===== config.mk =====
export PLATFORM = ihp-sg13g2
export DESIGN_NAME = seq_instr_loader
export DESIGN_NICKNAME = d
export VERILOG_FILES = /design/src/rtl/seq_instr_loader.sv
export SDC_FILE = /design/constraint.sdc
export NUM_CORES = 1
export LEC_CHECK = 0
export ABC_AREA = 1
export BUFFER_PORTS_ARGS = -buffer_cell sg13g2_buf_2
export CAP_MARGIN = 20
export CORE_MARGIN = 18
export CORE_UTILIZATION = 45
export DETAILED_ROUTE_END_ITERATION = 6
export GPL_TIMING_DRIVEN = 0
export PLACE_DENSITY = 0.69
export SLEW_MARGIN = 25
export SYNTH_ARGS = -nofsm -noshare
export SYNTH_HDL_FRONTEND = slang
export SYNTH_SLANG_ARGS = --single-unit
export TNS_END_PERCENT = 30

===== constraint.sdc =====
create_clock -name clk -period 2 [get_ports clk]
set_input_delay 0.5 -clock clk [delete_from_list [all_inputs] [get_ports clk]]
set_output_delay 0.5 -clock clk [all_outputs]
set_load 0.005 [all_outputs]

===== src/rtl/seq_instr_loader.sv =====
// Loads DRRA per-cell sequencer instruction memories from a 32-bit header/instruction
// word stream and issues per-cell sequencer start pulses.
module seq_instr_loader #(
  parameter int unsigned ROWS        = 2,
  parameter int unsigned COLUMNS     = 8,
  parameter int unsigned INSTR_WIDTH = 27,
  parameter int unsigned INSTR_DEPTH = 64,
  parameter int unsigned ADDR_WIDTH  = 6,
  localparam int unsigned ROW_W      = (ROWS > 1) ? $clog2(ROWS) : 1,
  localparam int unsigned COL_W      = (COLUMNS > 1) ? $clog2(COLUMNS) : 1,
  localparam int unsigned CELLS      = ROWS * COLUMNS
) (
  input  logic                   clk,
  input  logic                   rst,
  input  logic                   cfg_valid,
  output logic                   cfg_ready,
  input  logic [31:0]            cfg_data,
  output logic                   instr_we,
  output logic [ROW_W-1:0]       instr_row,
  output logic [COL_W-1:0]       instr_col,
  output logic [ADDR_WIDTH-1:0]  instr_addr,
  output logic [INSTR_WIDTH-1:0] instr_data,
  output logic [CELLS-1:0]       seq_start,
  output logic                   load_done,
  output logic                   hdr_err,
  output logic                   busy
);

  localparam int unsigned CNT_W = 8;

  typedef enum logic [1:0] {
    IDLE   = 2'd0,
    LOAD   = 2'd1,
    COMMIT = 2'd2
  } state_t;

  typedef struct packed {
    logic [1:0] op;
    logic       bcast;
    logic [4:0] rsvd;
    logic [3:0] row;
    logic [3:0] col;
    logic [7:0] start_addr;
    logic [7:0] count;
  } hdr_t;

  localparam logic [1:0] OP_LOAD  = 2'b01;
  localparam logic [1:0] OP_START = 2'b10;

  state_t                 state_q, state_d;
  logic [ROW_W-1:0]       row_q, row_d;
  logic [COL_W-1:0]       col_q, col_d;
  logic [ADDR_WIDTH-1:0]  addr_q, addr_d;
  logic [CNT_W-1:0]       rem_q, rem_d;

  logic                   we_d;
  logic [ROW_W-1:0]       wrow_d;
  logic [COL_W-1:0]       wcol_d;
  logic [ADDR_WIDTH-1:0]  waddr_d;
  logic [INSTR_WIDTH-1:0] wdata_d;
  logic [CELLS-1:0]       start_d;
  logic                   done_d;
  logic                   err_d;

  hdr_t                   hdr;
  logic                   xfer;
  logic                   in_range;
  logic                   span_ok;
  logic                   legal;
  logic [CELLS-1:0]       start_mask;
  logic                   unused_rsvd;

  assign hdr         = hdr_t'(cfg_data);
  assign xfer        = cfg_valid && cfg_ready;
  assign unused_rsvd = ^hdr.rsvd;

  // Header legality; the span sum is done in 9 bits so it cannot wrap.
  always_comb begin
    in_range = ({1'b0, hdr.row} < 5'(ROWS)) && ({1'b0, hdr.col} < 5'(COLUMNS));
    span_ok  = (hdr.count != 8'd0) &&
               (({1'b0, hdr.start_addr} + {1'b0, hdr.count}) <= 9'(INSTR_DEPTH));
    legal    = ((hdr.op == OP_START) && (hdr.bcast || in_range)) ||
               ((hdr.op == OP_LOAD) && in_range && span_ok);
  end

  // Start pulse pattern: single addressed cell or every cell on broadcast.
  always_comb begin
    start_mask = '0;
    for (int unsigned r = 0; r < ROWS; r++) begin
      for (int unsigned c = 0; c < COLUMNS; c++) begin
        start_mask[r*COLUMNS+c] = hdr.bcast || ((hdr.row == 4'(r)) && (hdr.col == 4'(c)));
      end
    end
  end

  // Next-state and next-output logic.
  always_comb begin
    state_d = state_q;
    row_d   = row_q;
    col_d   = col_q;
    addr_d  = addr_q;
    rem_d   = rem_q;
    we_d    = 1'b0;
    wrow_d  = instr_row;
    wcol_d  = instr_col;
    waddr_d = instr_addr;
    wdata_d = instr_data;
    start_d = '0;
    done_d  = 1'b0;
    err_d   = 1'b0;

    unique case (state_q)
      IDLE: begin
        if (xfer) begin
          if (!legal) begin
            err_d = 1'b1;
          end else if (hdr.op == OP_START) begin
            start_d = start_mask;
          end else begin
            row_d   = ROW_W'(hdr.row);
            col_d   = COL_W'(hdr.col);
            addr_d  = ADDR_WIDTH'(hdr.start_addr);
            rem_d   = hdr.count;
            state_d = LOAD;
          end
        end
      end
      LOAD: begin
        if (xfer) begin
          we_d    = 1'b1;
          wrow_d  = row_q;
          wcol_d  = col_q;
          waddr_d = addr_q;
          wdata_d = cfg_data[INSTR_WIDTH-1:0];
          addr_d  = addr_q + ADDR_WIDTH'(1);
          rem_d   = rem_q - CNT_W'(1);
          if (rem_q == CNT_W'(1)) begin
            state_d = COMMIT;
          end
        end
      end
      COMMIT: begin
        done_d  = 1'b1;
        state_d = IDLE;
      end
      default: begin
        state_d = IDLE;
      end
    endcase
  end

  // State, packet context and registered outputs.
  always_ff @(posedge clk) begin
    if (rst) begin
      state_q    <= IDLE;
      row_q      <= '0;
      col_q      <= '0;
      addr_q     <= '0;
      rem_q      <= '0;
      cfg_ready  <= 1'b0;
      instr_we   <= 1'b0;
      instr_row  <= '0;
      instr_col  <= '0;
      instr_addr <= '0;
      instr_data <= '0;
      seq_start  <= '0;
      load_done  <= 1'b0;
      hdr_err    <= 1'b0;
      busy       <= 1'b0;
    end else begin
      state_q    <= state_d;
      row_q      <= row_d;
      col_q      <= col_d;
      addr_q     <= addr_d;
      rem_q      <= rem_d;
      cfg_ready  <= (state_d != COMMIT);
      instr_we   <= we_d;
      instr_row  <= wrow_d;
      instr_col  <= wcol_d;
      instr_addr <= waddr_d;
      instr_data <= wdata_d;
      seq_start  <= start_d;
      load_done  <= done_d;
      hdr_err    <= err_d;
      busy       <= (state_d != IDLE);
    end
  end

endmodule


* Word-level counts from Yosys, hierarchy flattened
Cells that the tools add are included.
Cells by class: $add $sub $neg 3, magnitude comparators 3, eq/ne operators 18, muxes and demuxes 19, bitwise gates (word level) 5, reductions and logical operators 52
Operators with widths (number):
- 8-bit 2-to-1 mux | 4
- 6-bit 2-to-1 mux | 4
- 1-bit logical AND | 22
- 1-bit logical OR | 18
- 4-bit by 3-bit == test with 1-bit output, second input constant | 4
- 8-bit case mux with 2 select lines | 1
- 6-bit case mux with 2 select lines | 1
- 2-bit 2-to-1 mux | 5
- 2-bit inequality test, second input constant | 5
- 8-bit by 8-bit adder with 9-bit output | 1
- 9-bit by 7-bit less-or-equal comparator with 1-bit output, second input constant | 1
- 4-bit by 1-bit == test with 1-bit output, second input constant | 2
- 4-bit by 2-bit == test with 1-bit output, second input constant | 2
- 8-bit by 1-bit == test with 1-bit output, second input constant | 1
- 4-bit zero test | 2
- 8-bit nonzero test | 1
- 8-bit by 1-bit subtractor with 8-bit output, second input constant | 1
- 6-bit by 1-bit adder with 6-bit output, second input constant | 1
- 1-bit inverter | 5
- 5-bit AND reduction | 1
- 5-bit OR reduction | 1
- 2-bit by 1-bit == test with 1-bit output, second input constant | 2
- 2-bit == test, second input constant | 2
- 4-bit by 2-bit < comparator with 1-bit output, second input constant | 1
- 9 further kinds | 12
Word-level totals: bits in registers 78, input port bits 35, output and inout port bits 58, word-level logic and storage cells 115

* Longest topological paths before layout
Gate-level depths: netlist of the first run.
depth in word-level cells 9, depth in mapped cells 20

* Worst setup path after synthesis of the first run
Ideal clock, no wire load.
path type input to register, from input port cfg_data[8], to register addr_q[1], library setup time 118 ps, arrival time 1655 ps, data required time 1882 ps, path slack 227 ps, stages on the path 18, path through nand2_2 -> o21ai_1 -> nand2_1 -> nand2_2 -> nand2_2 -> nand2_1 -> nand2_2 -> nand2_2 -> nand2_2 -> nand2_2 -> nand2b_1 -> nand3_1 -> nand3_1 -> nand3_1 -> buf_2 -> buf_4 -> nand3_1 -> nor2b_1
Between the ends: word-level cells in the longest chain between the ends 7
Ends and longest elaborated chain:
- from (decl) | RTL line 17 | input logic [31:0] cfg_data,
- 8-bit by 8-bit adder with 9-bit output | RTL line 81 | (({1'b0, hdr.start_addr} + {1'b0, hdr.count}) <= 9'(INSTR_DEPTH));
- 9-bit by 7-bit less-or-equal comparator with 1-bit output | RTL line 81
- 1-bit logical AND | RTL line 80 | span_ok = (hdr.count != 8'd0) &&
- 1-bit logical AND | RTL line 83 | ((hdr.op == OP_LOAD) && in_range && span_ok);
- 1-bit logical OR | RTL line 82 | legal = ((hdr.op == OP_START) && (hdr.bcast || in_range)) ||
- 2-bit inequality test (no source line)
- 5-bit AND reduction (no source line)
- to (signal assigned) | RTL line 174 | addr_q <= addr_d;
- to (decl) | RTL line 53 | logic [ADDR_WIDTH-1:0] addr_q, addr_d;
Every way passes these cells. A chain may end at the register's enable or synchronous reset.

* Worst setup path after layout of the first run
from input port cfg_data[9], to register rem_q[3]
Between the ends: word-level cells in the longest chain between the ends 7
Ends and longest elaborated chain:
- 8-bit by 8-bit adder with 9-bit output | RTL line 81
- 9-bit by 7-bit less-or-equal comparator with 1-bit output | RTL line 81
- 1-bit logical AND | RTL line 80
- 1-bit logical AND | RTL line 83
- 1-bit logical OR | RTL line 82
- 2-bit inequality test (no source line)
- 5-bit AND reduction (no source line)
- to (signal assigned) | RTL line 175 | rem_q <= rem_d;
- to (decl) | RTL line 54 | logic [CNT_W-1:0] rem_q, rem_d;
Every way passes these cells.

==> results.yml, run 1 <==
run_status:
  outcome: "finished with violations"
  violations: "fanout limit"
global_route:
  grt_max_degree: 17
  gr-total-overflow: 0
  grt_usage_pct: 8.24
  grt_pass1_vias: 3741
  grt_pass1_wl_um: 24300
  antenna_found_initial: 0
sta:
  worst_pin_slew_ps: 323
  rsz0062_at_grt: "false"
  holdWs_ps: 285
  min_period_ps: 1850
  tns_ps: 0
  hold_violations: 0
  fin_skew_ps: 5.58
  slew_violations: 0
  setup_viol: 0
  drv_fanout: 1
  relSlewSlack_pct: 87.1
  fin_crit_sh_pct: 92.3
  maxClockFrequency_ghz: 0.542
floorplan:
  die_width_um: 162
  core_area_um2: 15700
  dieArea_um2: 26300
  tap-cell-count: 0
  initial_core_util_pct: 45.7
  row_count: 33
  design.portCount: 93
  die_h_um: 162
worst_setup_path:
  path_max_fanout: 8
  r2r_cells: 9
  r2r_setup_slack_ps: 580
  required_ps: 2220
  path_class: "input port to flop"
  worstSetupStartpointType: "input port"
  endpoint_kind: "flop"
  r2r_start: "cfg_ready"
  crit_path_start: "cfg_data[9]"
  crit_arrival_ps: 2060
  r2r_end: "instr_col[1]"
finish:
  fin_nets: 730
  antenna_cells: 0
  fin_area_um2: 9130
  final_layout_size_suffix_gt1_share_pct: 17.0
  area_growth_pct: 27.3
worst_hold_path:
  min_to: "instr_data[13]"
  hold_start: "instr_data[13]"
  min_path_cells: 2
  hold_class: "flop to flop"
cts:
  cts_root_buffer: "buf_4"
  hold_buffers: 0
  ctsLongestPathBuffers: 2
  clkTransAtPathRegs_ps: 30
  cts_tree: "built"
  insertion_delay_ps: 330
  clkSinkCount: 78
  h-tree-depth: 4
  cts_made_buffers: 17
yosys:
  yosys.cell_types.count: 27
  ys_ff_latch: 78
  ys_seq_area_share_pct: 53.3
  synth_cells: 487
  avgSynthCellArea_um2: 14.7
  ys_warn_count: 1
  synthesis.area_um2: 7170
drt:
  wirelength_um: 15600
  drc: 0
  vias: 3746
  firstDrtPassIters: 4
  final_antenna_net_count: 0
  drtIter0Drc: 226
  via_per_inst: 5.39
  wl_per_cell_um: 22.5
run:
  drv_cap: 0
power_and_ir_drop:
  cellPowerDensity_nw_per_um2: 365
  p_leak_nw: 449
  total_power_mw: 3.34
  vdd_ir_drop_max_mv: 6.44
placed_design:
  gp_congestion: 0.534
  dpl_cell_area_um2: 8700
  dpl.hpwl_um: 12500
  port_buffers: 89
==> worst max-delay path: stages <==
cell	delay, ps
buf_2	90
nor2_1	100
o21ai_1	110
nand2_1	70
nand2_2	70
nand2_2	40
nand2_1	60
nand2_2	50
nand2_2	60
nand2_2	50
nand2_2	50
nand2_1	40
nand2_1	40
nand2_1	50
nand3_1	140
nand3_1	70
buf_2	100
buf_4	100
buf_8	80
nand3_1	90
nor2b_1	100
==> cells in the mapped netlist <==
cell | n | share of area [%]
a21oi_1 | 71 | 9.0
nand3_1 | 26 | 3.3
nand2_1 | 46 | 4.7
inv_4 | 1 | 0.15
a21o_1 | 1 | 0.18
buf_2 | 1 | 0.13
buf_1 | 23 | 2.3
inv_1 | 69 | 5.2
tiehi | 1 | 0.10
a221oi_1 | 1 | 0.20
nor3_1 | 4 | 0.51
o21ai_1 | 47 | 5.9
a22oi_1 | 1 | 0.15
nand3b_1 | 2 | 0.35
nand2b_1 | 4 | 0.51
nand2_2 | 8 | 1.2
and3_1 | 2 | 0.35
buf_4 | 1 | 0.20
nand4_1 | 3 | 0.46
or3_1 | 1 | 0.18
nor4_1 | 11 | 1.7
xnor2_1 | 6 | 1.2
dfrbpq_1 | 78 | 53
xor2_1 | 4 | 0.81
nor2b_1 | 13 | 1.6
and2_1 | 1 | 0.13
nor2_1 | 61 | 6.2
==> cells in the final DEF, fill, tap and decap left out <==
master    instances
buf_2            89
and3_1            2
buf_4             3
inv_1            71
nor2_1           61
buf_8            17
nand3_1          26
or3_1             1
nor2b_1          13
buf_1            45
nand4_1           3
inv_4             1
a21oi_1          71
nand3b_1          2
nand2_2           8
o21ai_1          47
dfrbpq_1         78
nor3_1            4
and2_1            1
nor4_1           11
xor2_1            4
xnor2_1           6
a21o_1            1
a221oi_1          1
tiehi            78
a22oi_1           1
nand2b_1          4
nand2_1          46
==> metrics by stage <==
stage	util (%)	worst slack [ps]	cells
finish	58.2	155	695
global route	58.2	8.39	695
CTS	58.0	21.7	694
detailed placement	55.5	-326	675
global placement	54.4	-117	653
floorplan	-	227	564
==> how the worst max path moves through the flow <==
| stage | cells past startpoint | end | slack, ps |
|---|---|---|---|
| after global placement | 20 | rem_q[5] | -120 |
| after global routing | 20 | rem_q[6] | 8 |
| after floorplan | 18 | addr_q[1] | 230 |
| after CTS | 20 | rem_q[3] | 20 |
| final | 21 | rem_q[3] | 150 |
| after detailed placement | 20 | rem_q[3] | -330 |
==> per-layer routing <==
layer   global-route usage, %  wire length (um)
Metal5                      0                 5
Metal4                      0               738
Metal3                   13.0              6870
Metal2                   20.9              7990
==> area by class of cell <==
| class | count | area (um^2) |
|---|---|---|
| Timing Repair Buffer | 112 | 996 |
| Inverter | 70 | 386 |
| Fill cell | 896 | 6560 |
| Buffer | 25 | 191 |
| Multi-Input combinational cell | 313 | 2770 |
| Clock buffer | 17 | 392 |
| Sequential cell | 78 | 3820 |
| Clock inverter | 2 | 10.9 |
| Tie cell | 78 | 566 |
==> repair_timing <==
item / 4_1_cts / 5_1_grt
setup endpoints to repair: 0 / 14
setup buffers: 0 / 1
gates resized for setup: 0 / 4
==> sequential cells by signal, summed over array words and instances (netlist names) <==
name	cells
instr_data	27
seq_start	16
rem_q	8
addr_q	6
instr_addr	6
col_q	3
instr_col	3
state_q	2
busy	1
cfg_ready	1
hdr_err	1
instr_row	1
instr_we	1
load_done	1
row_q	1
==> report_power, final <==
group | total, mW | internal, mW | switching, mW
registers | 2.12 | 2.12 | 0.00403
clock network | 1.02 | 0.605 | 0.413
logic | 0.193 | 0.0672 | 0.126
total | 3.34 | 2.79 | 0.543
==> kinds of logic (layout without fill, tap and decap cells) <==
family / count (synthesis) / after routing / share of synthesized area [%]
AND/OR/NAND/NOR: 182 / 182 / 21.1
AO/OA/AOI/OAI: 121 / 121 / 15.5
buffers and inverters: 95 / 226 / 8.04
flip-flops: 78 / 78 / 53.3
XOR/XNOR: 10 / 10 / 2.02
other: 1 / 78 / 0.101
No activity file was read; power rests on OpenSTA's default activity.
==> run 2: changes to the inputs <==
--- a/config.mk
+++ b/config.mk
@@ -13,7 +13,8 @@
 export DETAILED_ROUTE_END_ITERATION = 6
 export GPL_TIMING_DRIVEN = 0
 export PLACE_DENSITY = 0.69
-export SLEW_MARGIN = 25
+export SETUP_SLACK_MARGIN = 0.4
+export SLEW_MARGIN = 10
 export SYNTH_ARGS = -nofsm -noshare
 export SYNTH_HDL_FRONTEND = slang
 export SYNTH_SLANG_ARGS = --single-unit
==> run 2 against run 1 <==
- the flow still finishes with violations (fanout limit)
- clock power about the same
- global-route usage fell by 0.057 points
- die area unchanged
- non-clock buffer count is 16 higher
- sequential share of layout area decreased by 1.5 points
==> results.yml, run 2 (synthesis gave the netlist of run 1 again) <==
run_status:
  outcome: "finished with violations"
  violations: "fanout limit"
sta:
  drv_fanout: 1
  fin_crit_sh_pct: 87.4
  rsz0062_at_grt: "true"
  fin_ws_ps: 251
  tns_ps: 0
  maxClockFrequency_ghz: 0.572
  worst_pin_slew_ps: 299
  hold_violations: 0
  min_period_ps: 1750
  fin_skew_ps: 8.76
  holdWs_ps: 285
  setup_viol: 0
  slew_violations: 0
  relSlewSlack_pct: 88.1
cts:
  clkTransAtPathRegs_ps: 40
  hold_buffers: 0
  clkSinkCount: 78
  cts_tree: "built"
  ctsLongestPathBuffers: 2
  cts_made_buffers: 17
  insertion_delay_ps: 330
  h-tree-depth: 4
  cts_root_buffer: "buf_4"
global_route:
  antenna_found_initial: 0
  grt_pass1_vias: 3729
  grt_usage_pct: 8.18
  grt_max_degree: 17
  gr-total-overflow: 0
  grt_pass1_wl_um: 24400
power_and_ir_drop:
  p_switching_mw: 0.547
  internal-power_mw: 2.81
  p_comb_share_pct: 6.5
  power_frac_seq_pct: 63.2
  vdd_ir_drop_max_mv: 10.0
  switching_share_pct: 16.3
  cellPowerDensity_nw_per_um2: 355
  clkPwrFrac_pct: 30.3
  total_power_mw: 3.36
  p_leak_nw: 440
finish:
  largest_reg_flops: 27
  fin_area_um2: 9460
  multiInputGateArea_um2: 2820
  regMostFlops: "instr_data"
  final_cell_mix: "buf_2, dfrbpq_1, tiehi"
  layout.cells.non_filler: 711
  fin_nets: 746
  antenna_cells: 0
  area_growth_pct: 31.9
  final_core_util_pct: 60.3
  register_area_um2: 3820
  nFillCells: 865
  mostFrequentLayoutCell: "buf_2"
  final_layout_size_suffix_gt1_share_pct: 18.6
  reg.largest.list: "instr_data x27, seq_start x16, rem_q x8"
floorplan:
  initial_core_util_pct: 45.7
  design.portCount: 93
  die_width_um: 162
  core_area_um2: 15700
  row_count: 33
  dieArea_um2: 26300
  tap-cell-count: 0
  die_h_um: 162
worst_setup_path:
  r2r_cells: 9
  crit_chain: "buf_16 > nand2_2 > o21ai_1 > nand2_1 > nand2_2 > nand2_2 > nand2_2 > nand2_2 > nand2_2 > nand2_2 > nand2_2 > nand2b_1 > nand3_1 > nand3_1 > nand3_1 > buf_2 > nand2_2 > buf_1 > nand2_1 > nand2_1 > nor2b_1"
  r2r_setup_slack_ps: 570
  worstSetupStartpointType: "input port"
  cp_slowest_cell: "o21ai_1"
  crit_buf_inv: 3
  path_max_fanout: 7
  crit_path_start: "cfg_data[0]"
  path_class: "input port to flop"
  r2r_start: "state_q[0]"
  slowest_delay_ps: 120
  crit_family: "simple AND/OR/NAND/NOR gates"
  r2r_end: "instr_col[1]"
  endpoint_kind: "flop"
  cpMostUsedCell: "nand2_2"
  required_ps: 2210
  crit_arrival_ps: 1960
drt:
  via_per_inst: 5.31
  wl_per_cell_um: 21.9
  drt-metal2-wl_um: 8310
  wirelength_um: 15600
  vias: 3774
  final_antenna_net_count: 0
  wl_metal3_um: 6770
  drc: 0
  metal4_wirelength_um: 463
  drtIter0Drc: 248
  firstDrtPassIters: 4
placed_design:
  pre_cts_slack_ps: -285
  dpl_cell_area_um2: 8700
  gp_congestion: 0.534
  port_buffers: 89
  dp.cells: 675
  dpl.hpwl_um: 12300
worst_hold_path:
  min_path_cells: 2
  hold_class: "flop to flop"
  min_to: "instr_data[21]"
  hold_start: "instr_data[21]"
run:
  drv_cap: 0
==> run 2: changes by cell type in the layout (fill, tap and decap cells not counted) <==
cell | before | now
nor2_1 | 61 | 51
nor2b_2 | 0 | 1
buf_8 | 17 | 18
nor2_2 | 0 | 10
buf_2 | 89 | 84
buf_16 | 0 | 4
nor2b_1 | 13 | 12
nand2_2 | 8 | 10
buf_4 | 3 | 4
buf_1 | 45 | 60
nand2_1 | 46 | 44
==> run 2: area by class of cell <==
| cell class | instances | share of cell area, % |
|---|---|---|
| Tie cell | 78 | 5.98 |
| Inverter | 70 | 4.08 |
| Multi-Input combinational cell | 313 | 29.8 |
| Timing Repair Buffer | 128 | 13.4 |
| Clock buffer | 17 | 4.14 |
| Sequential cell | 78 | 40.4 |
| Clock inverter | 2 | 0.115 |
| Buffer | 25 | 2.11 |
==> run 2: power by group through the flow <==
stage               Sequential [mW]  Clock, mW  Combinational [mW]
finish                         2.12       1.02               0.218
global route                   2.12       1.10               0.245
CTS                            2.12       1.05               0.211
detailed placement             2.15          0               0.184
global placement               2.15          0               0.176
floorplan                      2.15          0               0.113
==> run 2: tightest hold or removal path, cell delays in order, from the launching register on <==
cell and delay (ps):
dfrbpq_1 180, inv_1 30, a21oi_1 50
==> run 2: worst max-delay path by stage <==
stage | endpoint | slack, ps | depth (start not counted)
after floorplan | addr_q[1] | 230 | 18
after global placement | rem_q[5] | -120 | 20
after detailed placement | addr_q[4] | -280 | 20
after CTS | rem_q[4] | 340 | 20
after global routing | rem_q[1] | 120 | 21
final | rem_q[3] | 250 | 21
==> run 2: routing by layer <==
layer | share of wire [%] | global-route usage [%]
Metal2 | 53 | 20.8
Metal3 | 44 | 12.8
Metal4 | 3.0 | 0
Metal5 | 0.064 | 0
==> run 2: what timing repair did <==
item,in CTS,in global routing
setup buffers,15,2
endpoints found under the setup margin,18,21
gates resized for setup,28,3
pin swaps,11,5
==> run 3: changes to the inputs <==
--- a/config.mk
+++ b/config.mk
@@ -10,6 +10,7 @@
 export CAP_MARGIN = 20
 export CORE_MARGIN = 18
 export CORE_UTILIZATION = 45
+export CTS_BUF_LIST = sg13g2_buf_8
 export DETAILED_ROUTE_END_ITERATION = 6
 export GPL_TIMING_DRIVEN = 0
 export PLACE_DENSITY = 0.69
==> run 3 against run 2 <==
- die area did not move
- the flow still finishes with violations (fanout limit)
- sequential power hardly changed
- power increased by 0.46%
- non-clock buffer count unchanged
- clock skew barely moved
- critical path depth is 1 lower
- first-iteration DRC count is 5.2% lower
- cell area about the same
- highest routed layer unchanged
- clock power hardly changed
- worst hold slack worse by 1.3 ps
==> results.yml, run 3 (synthesis gave the netlist of run 1 again) <==
global_route:
  grt_pass1_wl_um: 24400
  grt_pass1_vias: 3720
  gr-total-overflow: 0
  antenna_found_initial: 0
  grt_usage_pct: 8.17
  grt_max_degree: 17
floorplan:
  core_area_um2: 15700
  die_width_um: 162
  die_h_um: 162
  initial_core_util_pct: 45.7
  design.portCount: 93
  tap-cell-count: 0
  dieArea_um2: 26300
  row_count: 33
worst_setup_path:
  r2r_cells: 9
  crit_path_start: "cfg_data[0]"
  required_ps: 2100
  path_max_fanout: 7
  r2r_end: "instr_col[1]"
  worstSetupStartpointType: "input port"
  r2r_start: "state_q[0]"
  r2r_setup_slack_ps: 560
  endpoint_kind: "flop"
  path_class: "input port to flop"
  crit_arrival_ps: 1980
  cp-endpoint: "rem_q[3]"
finish:
  final_core_util_pct: 60.3
  fin_area_um2: 9470
  mostFrequentLayoutCell: "buf_2"
  final_cell_mix: "buf_2, dfrbpq_1, tiehi"
  largest_reg_flops: 27
  area_growth_pct: 31.9
  reg.largest.list: "instr_data x27, seq_start x16, rem_q x8"
  nFillCells: 862
  regMostFlops: "instr_data"
  antenna_cells: 0
  final_layout_size_suffix_gt1_share_pct: 19.1
  fin_nets: 746
cts:
  cts_root_buffer: "buf_8"
  cts_made_buffers: 17
  hold_buffers: 0
  clkTransAtPathRegs_ps: 30
  insertion_delay_ps: 230
  ctsLongestPathBuffers: 2
  clkSinkCount: 78
  cts_tree: "built"
  h-tree-depth: 4
sta:
  slew_violations: 0
  relSlewSlack_pct: 87.3
  setup_viol: 0
  maxClockFrequency_ghz: 0.534
  min_period_ps: 1870
  tns_ps: 0
  drv_fanout: 1
  fin_crit_sh_pct: 93.7
  worst_pin_slew_ps: 318
  fin_skew_ps: 8.54
  hold_violations: 0
  rsz0062_at_grt: "true"
  holdWs_ps: 284
drt:
  metal4_wirelength_um: 519
  drt-metal2-wl_um: 8270
  drtIter0Drc: 235
  wirelength_um: 15600
  wl_metal3_um: 6810
  wl_per_cell_um: 22.0
  drc: 0
  final_antenna_net_count: 0
  vias: 3783
  via_per_inst: 5.32
  firstDrtPassIters: 4
placed_design:
  dpl_cell_area_um2: 8700
  gp_congestion: 0.534
  dpl.hpwl_um: 12300
  port_buffers: 89
run:
  drv_cap: 0
power_and_ir_drop:
  p_leak_nw: 440
  vdd_ir_drop_max_mv: 18.5
  cellPowerDensity_nw_per_um2: 357
run_status:
  outcome: "finished with violations"
  violations: "fanout limit"
worst_hold_path:
  hold_class: "flop to flop"
## run 3: through the flow
stage / std cells / setup WS, ps / total power, mW
floorplan: 564 / 227 / 2.26
global placement: 653 / -115 / 2.32
detailed placement: 675 / -285 / 2.33
CTS: 709 / 226 / 3.39
global route: 711 / -2.30 / 3.49
finish: 711 / 126 / 3.38
## run 3: critical path, stage by stage
cell,delay (ps)
buf_16,50
nand2_2,50
o21ai_1,120
nand2_1,100
nand2_2,60
nand2_2,60
nand2_2,40
nand2_2,70
buf_1,90
a21oi_2,60
nand2_1,60
nand3_1,60
nand3_1,110
nand3_1,60
buf_2,100
nand2_2,130
buf_1,110
nand2_1,40
nand2_1,50
nor2b_1,60
## run 3: how the worst min path moves through the flow
| stage | slack (ps) | startpoint | depth (start not counted) | end |
|---|---|---|---|---|
| final | 280 | instr_data[21] | 2 | instr_data[21] |
| after global routing | 300 | instr_data[10] | 2 | instr_data[10] |
| after detailed placement | 280 | instr_addr[2] | 2 | instr_addr[2] |
| after floorplan | 270 | col_q[0] | 2 | col_q[0] |
| after global placement | 280 | instr_data[21] | 2 | instr_data[21] |
| after CTS | 290 | instr_addr[2] | 2 | instr_addr[2] |
## run 3: what timing repair did
action / 4_1_cts / 5_1_grt
endpoints found under the setup margin: 19 / 31
resized for setup: 27 / 7
pin swaps: 11 / 8
setup buffers: 15 / 2
## run 3: where the power goes
group          total (mW)  internal [mW]  switching, mW
logic               0.218         0.0865          0.132
clock network        1.03          0.621          0.409
registers            2.13           2.12        0.00425
total                3.38           2.83          0.545
## run 3: area by class of cell
class | count | area (um^2) | share of cell area [%]
Buffer | 25 | 200 | 2.11
Clock inverter | 2 | 10.9 | 0.115
Tie cell | 78 | 566 | 5.98
Timing Repair Buffer | 128 | 1250 | 13.2
Sequential cell | 78 | 3820 | 40.4
Inverter | 70 | 386 | 4.08
Multi-Input combinational cell | 313 | 2830 | 29.9
Clock buffer | 17 | 401 | 4.24
## run 3: routing by layer
| metal | share of wire (%) | global-route usage (%) |
|---|---|---|
| Metal2 | 53 | 20.8 |
| Metal3 | 44 | 12.8 |
| Metal4 | 3.3 | 0 |
| Metal5 | 0.12 | 0 |
